$ cat config.mk
export PLATFORM = asap7
export DESIGN_NAME = exu_brupd_queue
export DESIGN_NICKNAME = d
export VERILOG_FILES = /design/src/rtl/exu_brupd_queue.sv
export SDC_FILE = /design/constraint.sdc
export NUM_CORES = 1
export LEC_CHECK = 0
export ABC_AREA = 1
export BUFFER_PORTS_ARGS = -buffer_cell BUFx2_ASAP7_75t_R
export CAP_MARGIN = 5
export CORE_ASPECT_RATIO = 1.2
export CORE_MARGIN = 3
export CORE_UTILIZATION = 35
export CORNER = WC
export DETAILED_ROUTE_END_ITERATION = 10
export SLEW_MARGIN = 20
export SYNTH_ARGS = -nofsm -noshare
export SYNTH_HDL_FRONTEND = slang
export SYNTH_SLANG_ARGS = --single-unit
$ cat constraint.sdc
# times in ps, capacitances in fF
create_clock -name clk -period 1320 [get_ports clk]
set_clock_uncertainty 10 [all_clocks]
set_input_delay 66 -clock clk [delete_from_list [all_inputs] [get_ports clk]]
set_output_delay 66 -clock clk [all_outputs]
set_load 1 [all_outputs]
$ cat src/rtl/exu_brupd_queue.sv
// Branch-predictor update queue between EXU branch resolution and the IFU BHT port,
// plus a registered one-cycle fetch redirect taken from the ALU flush request.
module exu_brupd_queue #(
  parameter int DEPTH = 4,
  parameter int CW    = $clog2(DEPTH) + 1
) (
  input  logic          clk,
  input  logic          rst,
  input  logic          flush,
  input  logic          res_valid,
  input  logic          res_is_br,
  input  logic [31:1]   res_pc,
  input  logic          res_ataken,
  input  logic          res_misp,
  input  logic [1:0]    res_hist,
  input  logic          res_flush_upper,
  input  logic [31:1]   res_flush_path,
  output logic          upd_valid,
  input  logic          upd_ready,
  output logic [31:1]   upd_pc,
  output logic          upd_taken,
  output logic          upd_misp,
  output logic [1:0]    upd_hist,
  output logic          fl_valid,
  output logic [31:1]   fl_path,
  output logic          q_full,
  output logic [CW-1:0] q_count,
  output logic          ovf_err
);

  localparam int PW = CW - 1;
  localparam logic [PW-1:0] PTR_ONE = PW'(1);
  localparam logic [CW-1:0] CNT_ONE = CW'(1);

  // Handshake: upd_valid is a function of registered occupancy only; head data is
  // held until the cycle where upd_valid & upd_ready are both high (a transfer).
  logic [34:0]   r_mem [DEPTH];
  logic [PW-1:0] r_wr_ptr;
  logic [PW-1:0] r_rd_ptr;
  logic [CW-1:0] r_count;
  logic          r_ovf;
  logic          r_fl_valid;
  logic [31:1]   r_fl_path;

  logic w_enq;
  logic w_deq;
  logic w_full;
  logic w_enq_acc;
  logic w_fl_set;

  assign w_full    = (r_count == CW'(DEPTH));
  assign w_enq     = res_valid & res_is_br & ~flush;
  assign w_deq     = (r_count != '0) & upd_ready;
  // A full queue still accepts when the head leaves in the same cycle.
  assign w_enq_acc = w_enq & (~w_full | w_deq);
  assign w_fl_set  = res_valid & res_flush_upper & ~flush;

  always_ff @(posedge clk or posedge rst) begin
    if (rst) begin
      for (int i = 0; i < DEPTH; i++) r_mem[i] <= '0;
      r_wr_ptr <= '0;
      r_rd_ptr <= '0;
      r_count  <= '0;
      r_ovf    <= 1'b0;
    end else begin
      if (w_enq_acc) begin
        r_mem[r_wr_ptr] <= {res_pc, res_ataken, res_misp, res_hist};
        r_wr_ptr        <= r_wr_ptr + PTR_ONE;
      end
      if (w_deq) r_rd_ptr <= r_rd_ptr + PTR_ONE;
      case ({w_enq_acc, w_deq})
        2'b10:   r_count <= r_count + CNT_ONE;
        2'b01:   r_count <= r_count - CNT_ONE;
        default: r_count <= r_count;
      endcase
      if (w_enq & w_full & ~w_deq) r_ovf <= 1'b1;
    end
  end

  // Redirect path is deliberately independent of queue occupancy.
  always_ff @(posedge clk or posedge rst) begin
    if (rst) begin
      r_fl_valid <= 1'b0;
      r_fl_path  <= '0;
    end else begin
      r_fl_valid <= w_fl_set;
      if (w_fl_set) r_fl_path <= res_flush_path;
    end
  end

  assign upd_valid = (r_count != '0);
  assign upd_pc    = r_mem[r_rd_ptr][34:4];
  assign upd_taken = r_mem[r_rd_ptr][3];
  assign upd_misp  = r_mem[r_rd_ptr][2];
  assign upd_hist  = r_mem[r_rd_ptr][1:0];
  assign fl_valid  = r_fl_valid;
  assign fl_path   = r_fl_path;
  assign q_full    = w_full;
  assign q_count   = r_count;
  assign ovf_err   = r_ovf;

endmodule

# Word-level counts from Yosys, hierarchy flattened
# Index checks and enable logic that the tools add are counted.
# word_totals
input_bits,73
reg_bits,180
# classes
n_reduce_logical,3
eq_ne,3
order_cmp,3
n_bitwise,14
mux,7
n_addsub,4
# op_table
op,count
$bwmux 140,1
$mux 35,3
$bmux 35 s2,1
$demux 35 s2,1
$and 1x1->1,8
$ge 3x3->1 const B,2
$not 2->3,2
$pmux 3 s2,1
$add 2x1->2 const B,2
$add 3x1->3 const B,1
$eq 3x3->1 const B,1
$lt 3x1->1 const B,1
$not 1->1,3
$reduce_bool 3->1,1
$sub 3x1->3 const B,1
$eq 2x1->1 const B,1
$eq 2x2->1 const B,1
$reduce_bool 2->1,1
$logic_and 1x1->1,1
$or 1x1->1,1

# Logic depth before layout (Yosys ltp)
# Gate-level depths: netlist of run 1.
# depth
depth_word,6
ltp_mapped,8

# Worst setup path before layout of run 1
# OpenSTA, ideal clock, no wires.
# synth_path
path_kind,reg-to-reg
start,"register r_count[0], in the netlist q_count[0]"
end,register r_mem[10] (netlist bit)
path_slack_ps,861.6
stages_incl_launch_ff,9
period_less_slack_ps,458.4
arrival_ps,410.0
setup_ps,38.4
cell_sequence,DFFASRHQNx1 NAND2x2 NOR2x2 AOI21x1 NAND2x2 NOR2x2 BUFx12f NAND2x1 OAI21x1
# synth_via
elab_chain_len,4
elab_cells_between_ends,6
cone_classes,eq/ne (1); bitwise (4); reduce/logical (1)
# synth_lines
element,line,rtl
"start, declared",40,logic [CW-1:0] r_count;
"start signal, assigned",72,2'b10: r_count <= r_count + CNT_ONE;
"start signal, assigned",73,2'b01: r_count <= r_count - CNT_ONE;
"start signal, assigned",74,default: r_count <= r_count;
$eq 3x3->1,51,assign w_full = (r_count == CW'(DEPTH));
via q_full,26,"output logic q_full,"
$not 1->1,55,assign w_enq_acc = w_enq & (~w_full | w_deq);
$or 1x1->1,55,
$and 1x1->1,55,
"end signal, assigned by index",67,"r_mem[r_wr_ptr] <= {res_pc, res_ataken, res_misp, res_hist};"
"end, declared",37,logic [34:0] r_mem [DEPTH];
# The timed path passes the listed nets, and every way through them passes these cells.
# A chain may end at the register's enable or synchronous reset.

# Final worst setup path of run 1
# layout_path
start,register r_rd_ptr[1]
end,output upd_pc[27] (netlist bit)
# layout_via
elab_chain_len,4
# layout_lines
element,line,rtl
"start, declared",39,logic [PW-1:0] r_rd_ptr;
"start signal, assigned",70,if (w_deq) r_rd_ptr <= r_rd_ptr + PTR_ONE;
$not 2->3 (implied by the code),92,assign upd_pc = r_mem[r_rd_ptr][34:4];
$bmux 35 s2,92,
$mux 35 (2 in a row),n/a,
"end, declared",20,"output logic [31:1] upd_pc,"
# No other way between the ends. The select of a mux whose other input is x is not followed.

==> summary.md, run 1 <==
| Metric | Value |
|---|---|
| Die ar. | between 600 and 700 µm² |
| Drt first-iter violations | 150 |
| Max Root-Sink Buffers | 2 |
| Die span in y | 26.94 µm |
| Initial Utilization | 0.3585 |
| Sw Pwr | 213.1 µW |
| Clock Sinks | between 150 and 200 |
| Vias/cell | 6.212 |
| Clk pwr share | 0.154 |
| Final Util | 0.4630 |
| Final Setup Violations | 0 |
| CTS root buf | BUFx4 |
| DRT Pass-1 Iters | 4 |
| Total track usage | 0.05701 |
| Sw Share | 0.3474 |
| Worst-margin pin slew | 237.5 ps |
| Fmax | 1.509 GHz |
| IO Pins | 146 |
| CP max stage delay | 136 ps |
| Fin crit period | 662.5 ps |
| Number of port buffers | 145 |
| Area delta synth->final | 29.17% |
| Ant diodes | 0 |
| First-pass GRT wire length | 4.619 mm |
| Crit path capture type | output port |
| Residual DRC | 0 |
| Drt total wl | approximately 3 mm |
| Flops & latches, synth | 180 |
| CP max FO | 37 |
| Final period util | 0.5019 |
| Xor/xnor cell area share of the yosys netlist | 0.008778 |
| Lkg Pwr | 1498 nW |
| Crit Path Class | reg2out |
| Skew-Pair Late Insertion Delay | 128 ps |
| Max_cap viols | 0 |
| Unrepaired setup endpoints after global routing | false |
| PwrDens | 3714 nW/µm² |
| Worst min path class | in2reg |
| Yosys cell types | 20 |
| Final-layout fill cell count | 1822 |
| Fin. max-slew vios | 0 |
| Compound-Gate Fraction of Synth Area | 0.2340 |
| Peak supply drop | roughly 1.3 mV |
| Fin. Hold Viols | 0 |
| Clock H-tree levels | 4 |
| Arrival time at the worst endpoint | 587 ps |
| Placeable Area | 356.8 µm² |
| Post-Syn Area | 127.9 µm² |
| Crit path launch type | register |
| Ys Warns | 1 |
| Largest delay contributor family on the critical path | buffers and inverters |
| Critical path cell sequence | INVx3, BUFx2, AO21x1, AO21x1, NAND2x1, BUFx2 |
| Combinational Power Share | 0.433 |
| Row cnt | 76 |
| Synth Instances | approximately 830 |
| Worst path bufs/invs | 3 |
| Fin Setup TNS | 0 ps |
| Total CTS buffers | 17 |
| Vias in the first global route | 8254 |
| Hpwl dp | 2.028 mm |
| Largest family of logic cells by synthesized area | compound AO/OA/AOI/OAI gates |
| Synthesized-area fraction occupied by and/or/nand/nor cells | 0.1589 |
| Vias | 9095 |
| Outcome | finished, final reports clean |
| CTS tree | done |
| Die Wd | 23.45 µm |
| Gp weighted congestion | between 0.5 and 0.6 |
| Commonest cells after routing, fill and taps aside | 307 x BUFx2, 241 x AO21x1, 180 x DFFASRHQNx1, 180 x TIEHIx1, 112 x NAND2x1 |
| CTS clk-pin slew, worst paths | between 20 and 25 ps |
| Leading cell type in the layout, fill and taps excluded | BUFx2 |
| CTS resizes | 0 |
| Pint | 398.9 µW |
| Adder-cell share of the synthesized area | 0 |
| WP data required | 1244 ps |
| Slew margin rel. | 0.2577 |
| Sequential fraction of the synthesis area | 0.5335 |
| Seq pwr share | 0.413 |
| Syn Area/Cell | 0.1534 µm² |
| Largest net degree at the start of global routing | 72 |
| Number of routed nets with antenna violations | 0 |
| Slowest cell on the critical path | BUFx2 |
| WL/cell | 2.054 µm |
| Share of cells above drive strength 1 | 0.2858 |
| Total grt overflow | 0 |
| Final net count | 1374 |
through the flow:
step	hold WS (ps)	total power, mW	std cells	setup slack [ps]	area, µm²
final	8.909	0.6136	1464	657.5	165.2
after global routing	-0.9169	0.6435	1464	619.6	165.2
after CTS	2.320	0.6199	1435	640.5	161.2
after detailed placement	70.99	0.5193	1268	708.5	146.6
after global placement	69.79	0.5149	1262	718.7	145.5
after floorplan	64.58	0.4537	1013	377.7	135.7
layer usage:
metal / up-vias / GRT usage / routed length (µm) / share of wire
M7: - / 0 / 0 / 0
M6: 0 / 0 / 0 / 0
M5: 0 / 0.01578 / 89 / 0.030
M4: 77 / 0.04285 / 448 / 0.15
M3: 430 / 0.1034 / 1345 / 0.45
M2: 5107 / 0.1197 / 1124 / 0.37
M1: 3481 / - / - / -
worst paths after layout:
path	to	cells after the start	slack [ps]	from
max	upd_pc[27]	6	657	r_rd_ptr[1]
min	ovf_err	5	9	upd_ready
max reg2reg	r_mem[65]	7	698	q_count[0]
min reg2reg	r_mem[9]	1	70	r_mem[9]
max in group asynchronous	r_mem[78]	11	1004	rst
min in group asynchronous	fl_path[28]	6	36	rst
timing repair:
| action | in CTS | in global routing |
|---|---|---|
| hold endpoints to repair | 233 | 45 |
| setup buffers | 0 | 0 |
| hold buffers | 137 | 20 |
worst register-to-register path, stage delays in order (launching register included):
cell,delay (ps)
DFFASRHQNx1,114
NAND2x2,43
NOR2x2,27
AOI21x1,64
AND2x4,102
BUFx2,159
NOR2x1,50
AO21x1,41
synth_stat cells (all sizes together):
cell type	instances	area [µm²]
AO21	241	21.08
DFFASRHQN	180	68.23
NAND2	114	10.09
NOR2	106	9.448
OAI21	73	8.515
BUF	57	6.226
INV	46	2.012
XOR2	7	1.123
AND2	3	0.3791
AOI21	2	0.2333
NAND3	2	0.3208
AND3	1	0.08748
OA21	1	0.1021
TIEHI	1	0.04374
power groups by stage:
stage	Sequential [mW]	Clock, mW	Combinational [mW]
after floorplan	0.252	0	0.202
after global placement	0.255	0	0.260
after detailed placement	0.256	0	0.263
after CTS	0.254	0.0970	0.269
after global routing	0.258	0.101	0.285
final	0.253	0.0945	0.266
cell type report:
class	count	area (µm²)	share of cell area
multi-input combinational	550	51.38	0.3110
sequential	180	68.23	0.4130
tie	180	7.873	0.04766
clock buffer	19	3.514	0.02127
timing repair buffer	326	26.67	0.1614
clock inverter	11	1.006	0.006089
inverter	46	2.100	0.01271
tap	152	4.432	0.02683
cell families after synthesis:
| family | after synthesis |
|---|---|
| AO/OA/AOI/OAI | 317 |
| AND/OR/NAND/NOR | 226 |
| flip-flops | 180 |
| buffers and inverters | 103 |
| XOR/XNOR | 7 |
| other | 1 |
state kept, by name, indices dropped and copies added, names as in the netlist:
name,cells
r_mem,140
fl_path,31
q_count,3
r_rd_ptr,2
r_wr_ptr,2
fl_valid,1
ovf_err,1
Power figures use the tool's default switching activity.
==> inputs of run 2 (changes only) <==
--- a/config.mk
+++ b/config.mk
@@ -5,7 +5,7 @@
 export SDC_FILE = /design/constraint.sdc
 export NUM_CORES = 1
 export LEC_CHECK = 0
-export ABC_AREA = 1
+export ABC_AREA = 0
 export BUFFER_PORTS_ARGS = -buffer_cell BUFx2_ASAP7_75t_R
 export CAP_MARGIN = 5
 export CORE_ASPECT_RATIO = 1.2
==> constraint.sdc (replaced) <==
# times in ps, capacitances in fF
create_clock -name clk -period 650 [get_ports clk]
set_clock_uncertainty 10 [all_clocks]
set_input_delay 32.5 -clock clk [delete_from_list [all_inputs] [get_ports clk]]
set_output_delay 32.5 -clock clk [all_outputs]
set_load 1 [all_outputs]
==> run 2 against run 1 <==
  * The run now ends with hold timing unresolved
  * Sequential power up 95%
  * Critical path depth unchanged
  * Via count up 24%
  * Flip-flop and latch count unchanged
  * Hold slack worse by 12 ps
==> summary.md, run 2 <==
| Metric | Value |
|---|---|
| Combinational Power Share | 0.450 (+0.017) |
| Top layer in use | M5 |
| Vias | 11240 (+24%) |
| Leading cell type in the layout, fill and taps excluded | BUFx2 |
| Clk pwr share | 0.195 (+0.041) |
| Final Instance Count excl. Fillers | 1580 (+7.9%) |
| Skew-Pair Late Insertion Delay | 116 ps (-12 ps) |
| Fin crit period | 556.4 ps |
| Synth Instances | 1026 (+23%) |
| Ant diodes | 0 (unchanged) |
| Gp weighted congestion | 0.5414 (+2.8%) |
| Clock H-tree levels | 4 (unchanged) |
| Final net count | 1478 (+7.6%) |
| Crit path launch type | register |
| Vias in the first global route | 9947 (+21%) |
| Total CTS buffers | 17 (unchanged) |
| Sw Share | 0.3385 (-0.008814) |
| R2R depth | 4 (-3) |
| Top cells by area, synth | DFFASRHQNx1 47%, OA21x2 12%, OR5x1 5.7% |
| Worst hold margin | -2.870 ps (-11.78 ps) |
| Die ar. | 692.7 µm² (+9.6%) |
| Async SR Flop Fraction | 1.000 (unchanged) |
| Max_cap viols | 0 (unchanged) |
| IO Pins | 146 (unchanged) |
| Peak supply drop | 3.141 mV (+150%) |
| Most common cell in the netlist | INVx1 |
| Syn Area/Cell | 0.1406 µm² (-8.3%) |
| Ys flop type | DFFASRHQNx1 |
| Commonest cells after routing, fill and taps aside | 265 x BUFx2, 180 x DFFASRHQNx1, 180 x TIEHIx1 |
| Slew margin rel. | 0.2320 (-0.02567) |
| Yosys cell types | 32 (+60%) |
| Seq pwr share | 0.356 (-0.057) |
| Outcome | finished, violations left |
| First-pass GRT wire length | 5.672 mm (+23%) |
| Unrepaired setup endpoints after global routing | false |
| Fin. max-slew vios | 0 (unchanged) |
| Share of cells above drive strength 1 | 0.4027 (+0.1169) |
| Number of port buffers | 145 (unchanged) |
| Area share of the largest cell type after synthesis | 0.4731 (-0.06045) |
| Ys Warns | 1 (unchanged) |
| Final period util | 0.8560 |
| Placed cells | 1437 (+13%) |
| Area delta synth->final | 21.36% |
| Die Wd | 24.53 µm (+4.6%) |
| Reg-to-Reg Start | q_count[1] |
| Placeable Area | 403.9 µm² (+13%) |
| Final Setup Violations | 0 (unchanged) |
| Pint | 914.8 µW (+130%) |
| R2r endpoint | r_mem[13] |
| Fin. Hold Viols | 12 (+12) |
| Failing checks | hold timing |
| Crit Path Class | reg2out |
| Lkg Pwr | 1627 nW (+8.6%) |
| Die span in y | 28.24 µm (+4.8%) |
| Post-Syn Area | 144.2 µm² (+13%) |
| Fmax | 1.797 GHz |
| PwrDens | 7914 nW/µm² (+110%) |
| Max FFs per register | 140 (unchanged) |
| Initial Utilization | 0.3571 (-0.001328) |
| DRT Pass-1 Iters | 4 (unchanged) |
| Synth top cells by count | 182 x INVx1, 180 x DFFASRHQNx1, 171 x OA21x2, 74 x OR4x1, 72 x AO21x1 |
| Crit path capture type | output port |
| Worst-margin pin slew | 245.7 ps (+8.215 ps) |
| Total grt overflow | 0 (unchanged) |
| Fin Setup TNS | 0 ps (unchanged) |
| CTS resizes | 0 (unchanged) |
| Largest net degree at the start of global routing | 81 (+13%) |
| Sw Pwr | 469.0 µW (+120%) |
| Number of routed nets with antenna violations | 0 (unchanged) |
| DR WL M4 | 536 µm (+20%) |
| Total track usage | 0.06435 (+0.007334) |
| WP data required | 608 ps (-636 ps) |
| WL/cell | 2.392 µm (+16%) |
| Arrival time at the worst endpoint | 514 ps (-73 ps) |
| Reg with most FFs | r_mem |
| Sequential fraction of the synthesis area | 0.4731 (-0.06045) |
| Worst min path class | in2async |
| Drt total wl | 3.780 mm (+26%) |
| Hpwl dp | 2.347 mm (+16%) |
| Clock Sinks | 180 (unchanged) |
| WL M3 | 1.775 mm (+32%) |
| Flops & latches, synth | 180 (unchanged) |
| CTS root buf | BUFx8 |
| Drt first-iter violations | 267 (+78%) |
| CTS tree | done |
| CP max FO | 37 (unchanged) |
| Row cnt | 81 (+6.6%) |
| Routed length on M2 | 1.350 mm (+20%) |
| Residual DRC | 0 (unchanged) |
| Synth area leader | DFFASRHQNx1 |
| R2r setup slk | 117 ps (-580 ps) |
| CTS clk-pin slew, worst paths | 22 ps (-3 ps) |
| Overall Power | 1.385 mW (+130%) |
| Vias/cell | 7.114 (+15%) |
| Max Root-Sink Buffers | 2 (unchanged) |
-- run 2: stage by stage --
step | setup slack (ps) | cell area, µm² | utilization
floorplan | 188.4 | 152.1 | -
global placement | 132.2 | 158.9 | 0.3934
detailed placement | 130.7 | 158.9 | 0.3934
CTS | 98.32 | 174.1 | 0.4309
global route | 79.51 | 175.0 | 0.4334
finish | 93.57 | 175.0 | 0.4334
-- run 2: power by group through the flow --
stage                     Clock (mW)  Sequential [mW]  Combinational (mW)
after floorplan                    0            0.490               0.484
after global placement             0            0.497               0.603
after detailed placement           0            0.498               0.605
after CTS                      0.273            0.493               0.618
after global routing           0.282            0.500               0.663
final                          0.270            0.493               0.623
-- run 2: worst max-delay path, stage by stage, from the launching register on --
cell	delay (ps)
DFFASRHQNx1	93
BUFx5	55
BUFx16f	44
BUFx16f	45
OA211x2	62
AO21x1	41
BUFx2	34
-- run 2: area by class of cell --
cell class	count	area (µm²)
Timing Repair Buffer	283	22.05
Tie cell	180	7.873
Fill cell	2011	228.8
Sequential cell	180	68.23
Inverter	187	8.500
Clock inverter	12	1.618
Clock buffer	20	5.730
Tap cell	162	4.724
Multi-Input combinational cell	556	56.32
-- run 2: cells by family after synthesis --
family,share of synthesized area
simple gates,0.1870
xor+xnor,0.002224
buf+inv,0.1362
other cells,0.0003032
compound gates,0.2013
flops,0.4731
-- run 2: timing repair --
item,in CTS,in global routing
hold endpoints to repair,251,0
hold buffers,107,0
setup buffers,0,0
-- run 2: per-layer routing --
metal	up-vias	global-route usage
M3	753	0.1240
M6	0	0
M4	95	0.03657
M7	-	0
M2	6301	0.1367
M1	4091	-
M5	0	0.01813
-- run 2: how the worst max path moves through the flow --
stage                     start     endpoint  slack, ps  depth (start not counted)
global route        r_rd_ptr[0]   upd_pc[31]         80                          7
floorplan                   rst  fl_path[10]        188                          1
detailed placement   q_count[1]    r_mem[13]        131                          4
CTS                 r_rd_ptr[0]    upd_pc[1]         98                          5
global placement     q_count[1]    r_mem[15]        132                          4
finish              r_rd_ptr[0]   upd_pc[31]         94                          6
==> inputs of run 3 (changes only) <==
--- a/config.mk
+++ b/config.mk
@@ -10,9 +10,10 @@
 export CAP_MARGIN = 5
 export CORE_ASPECT_RATIO = 1.2
 export CORE_MARGIN = 3
-export CORE_UTILIZATION = 35
+export CORE_UTILIZATION = 59
 export CORNER = WC
 export DETAILED_ROUTE_END_ITERATION = 10
+export PLACE_DENSITY = 0.83
 export SLEW_MARGIN = 20
 export SYNTH_ARGS = -nofsm -noshare
 export SYNTH_HDL_FRONTEND = slang
==> run 3 against run 2 <==
  * The flow now finishes without violations
  * Wire length decreased by 0.56%
  * First-iteration DRC count grew 14%
  * Register-to-register slack improved by 16 ps
  * Clock power decreased by 23%
  * Non-clock buffer count increased by 99
  * Critical path depth is 1 higher
  * Hold slack better by 8.4 ps
  * Fmax down 2.7%
  * Setup slack worse by 15 ps
  * Count of clock-buffer cells in the layout down 1
  * Cell area increased by 2.8%
==> summary.md, run 3 (synthesis results as in run 2) <==
| Metric | Value |
|---|---|
| WL/cell | 2.291 µm (-4.3%) |
| Share of cells above drive strength 1 | 0.4417 (+0.03898) |
| CP max FO | 42 (+14%) |
| WL M3 | 1.834 mm (+3.3%) |
| Max_cap viols | 0 (unchanged) |
| First-pass GRT wire length | 5.760 mm (+1.6%) |
| Fin. max-slew vios | 0 (unchanged) |
| Total track usage | 0.09421 (+0.02987) |
| Reg with most FFs | r_mem |
| Slowest cell on the critical path | DFFASRHQNx1 |
| Register Area | 68.23 µm² (unchanged) |
| Worst path bufs/invs | 4 (unchanged) |
| Overall Power | 1.326 mW (-4.3%) |
| Residual DRC | 0 (unchanged) |
| Final Setup Violations | 0 (unchanged) |
| Max Root-Sink Buffers | 2 (unchanged) |
| Gp weighted congestion | 0.5680 (+4.9%) |
| Critical path cell sequence | BUFx6f, BUFx16f, BUFx16f, NAND2x1, OA211x2, AO21x1, BUFx2 |
| Final Cell Area | 180.0 µm² (+2.8%) |
| Crit path capture type | output port |
| Max FFs per register | 140 (unchanged) |
| Final period util | 0.8798 (+0.02380) |
| Fin crit period | 571.9 ps (+15.47 ps) |
| IO Pins | 146 (unchanged) |
| Leading cell type in the layout, fill and taps excluded | BUFx2 |
| Largest delay contributor family on the critical path | buffers and inverters |
| Multi-input logic area | 56.32 µm² (unchanged) |
| Crit Path Class | reg2out |
| CTS clk-pin slew, worst paths | 27 ps (+5 ps) |
| Dpl cell area | 157.9 µm² (-0.61%) |
| Vias in the first global route | 10690 (+7.5%) |
| Fin Setup TNS | 0 ps (unchanged) |
| Die span in y | 23.13 µm (-18%) |
| Number of port buffers | 145 (unchanged) |
| Vias | 11930 (+6.2%) |
| Vias/cell | 7.272 (+2.2%) |
| Unrepaired setup endpoints after global routing | false |
| Drt first-iter violations | 305 (+14%) |
| Lkg Pwr | 1677 nW (+3.1%) |
| Arrival time at the worst endpoint | 529 ps (+15 ps) |
| Total CTS buffers | 17 (unchanged) |
| Routed length on M2 | 1.128 mm (-16%) |
| Crit-path most repeated cell | BUFx16f |
| Die Wd | 20.27 µm (-17%) |
| Worst min path class | in2reg |
| Ant diodes | 0 (unchanged) |
| Area delta synth->final | 24.76% |
| PwrDens | 7369 nW/µm² (-6.9%) |
| Final-layout fill cell count | 1128 (-44%) |
| Fmax | 1.749 GHz (-2.7%) |
| Final Util | 0.7570 (+0.3236) |
| Final net count | 1577 (+6.7%) |
| DRT Pass-1 Iters | 6 (+2) |
| Commonest cells after routing, fill and taps aside | 371 x BUFx2, 180 x DFFASRHQNx1, 180 x TIEHIx1 |
| Initial Utilization | 0.6067 (+0.2496) |
| Peak supply drop | 3.442 mV (+9.6%) |
| Total grt overflow | 0 (unchanged) |
| Placeable Area | 237.7 µm² (-41%) |
| Clock H-tree levels | 4 (unchanged) |
| Drt total wl | 3.759 mm (-0.56%) |
| Final Instance Count excl. Fillers | 1641 (+3.9%) |
| Die ar. | 468.9 µm² (-32%) |
| Hpwl dp | 2.279 mm (-2.9%) |
| Outcome | finished, final reports clean |
| Placed cells | 1404 (-2.3%) |
| Crit path launch type | register |
| CTS tree | done |
| Worst-margin pin slew | 248.6 ps (+2.896 ps) |
| WP data required | 608 ps (about the same) |
| Skew-Pair Late Insertion Delay | 126 ps (+10 ps) |
| CTS resizes | 0 (unchanged) |
| Largest net degree at the start of global routing | 99 (+22%) |
| CP max stage delay | 95 ps (+3 ps) |
| CTS root buf | BUFx4 |
| Clock Sinks | 180 (unchanged) |
| Row cnt | 62 (-23%) |
| Fin. Hold Viols | 0 (-12) |
| Number of routed nets with antenna violations | 0 (unchanged) |
| Slew margin rel. | 0.2230 (-0.009049) |
| DR WL M4 | 689 µm (+29%) |
[run 3: cell count changes in the layout (fill, tap and decap cells not counted)]
| cell | before | now |
|---|---|---|
| CKINVDCx6p67 | 2 | 4 |
| CKINVDCx10 | 0 | 1 |
| INVx3 | 5 | 4 |
| BUFx10 | 1 | 16 |
| BUFx3 | 3 | 1 |
| BUFx2 | 265 | 371 |
| BUFx4 | 0 | 1 |
| BUFx8 | 3 | 1 |
| BUFx16f | 18 | 4 |
| INVx5 | 2 | 1 |
| INVx4 | 4 | 5 |
| BUFx5 | 7 | 1 |
| INVx6 | 3 | 2 |
[run 3: repair_timing]
action,in CTS,in global routing
hold endpoints to repair,272,19
hold buffers,194,7
setup endpoints to repair,0,0
setup buffers,0,0
[run 3: metal layers]
metal	vias to the layer above	global-route usage	share of wire
M1	4289	-	-
M2	6420	0.1990	0.30
M3	1140	0.1897	0.49
M4	83	0.04990	0.18
M5	2	0.02129	0.028
M6	0	0	0
M7	-	0	0
[run 3: tightest hold or removal path, delay by kind of cell]
| family | cells | cell delay [ps] |
|---|---|---|
| AND/OR/NAND/NOR | 1 | 28 |
| AO/OA/AOI/OAI | 1 | 25 |
| buffers and inverters | 2 | 50 |
[run 3: layout make-up]
| cell class | instances | share of cell area |
|---|---|---|
| sequential | 180 | 0.3792 |
| clock inverter | 13 | 0.01369 |
| tie | 180 | 0.04375 |
| inverter | 187 | 0.04723 |
| timing repair buffer | 382 | 0.1630 |
| tap | 124 | 0.02009 |
| clock buffer | 19 | 0.02009 |
| multi-input combinational | 556 | 0.3130 |
[run 3: power by group]
part	total, mW	switching, mW	internal, mW
clock	0.207	0.106	0.101
sequential	0.496	0.0641	0.431
combinational	0.623	0.293	0.329
total	1.33	0.463	0.862
[run 3: final timing paths]
check | slack, ps | endpoint | depth (start not counted) | startpoint
min in group asynchronous | 15 | q_count[2] | 6 | rst
setup reg to reg | 133 | r_mem[130] | 4 | q_count[1]
hold / removal | 6 | r_mem[26] | 4 | res_pc[23]
setup / recovery | 78 | upd_pc[11] | 7 | r_rd_ptr[0]
hold reg to reg | 89 | ovf_err | 2 | ovf_err
max in group asynchronous | 413 | r_mem[95] | 8 | rst
[run 3: metrics by stage]
stage / hold slack (ps) / setup WS (ps)
floorplan: 58.41 / 188.4
global placement: 80.80 / 164.0
detailed placement: 83.15 / 154.8
CTS: 0.06514 / 89.05
global route: 0.1945 / 62.69
finish: 5.573 / 78.10
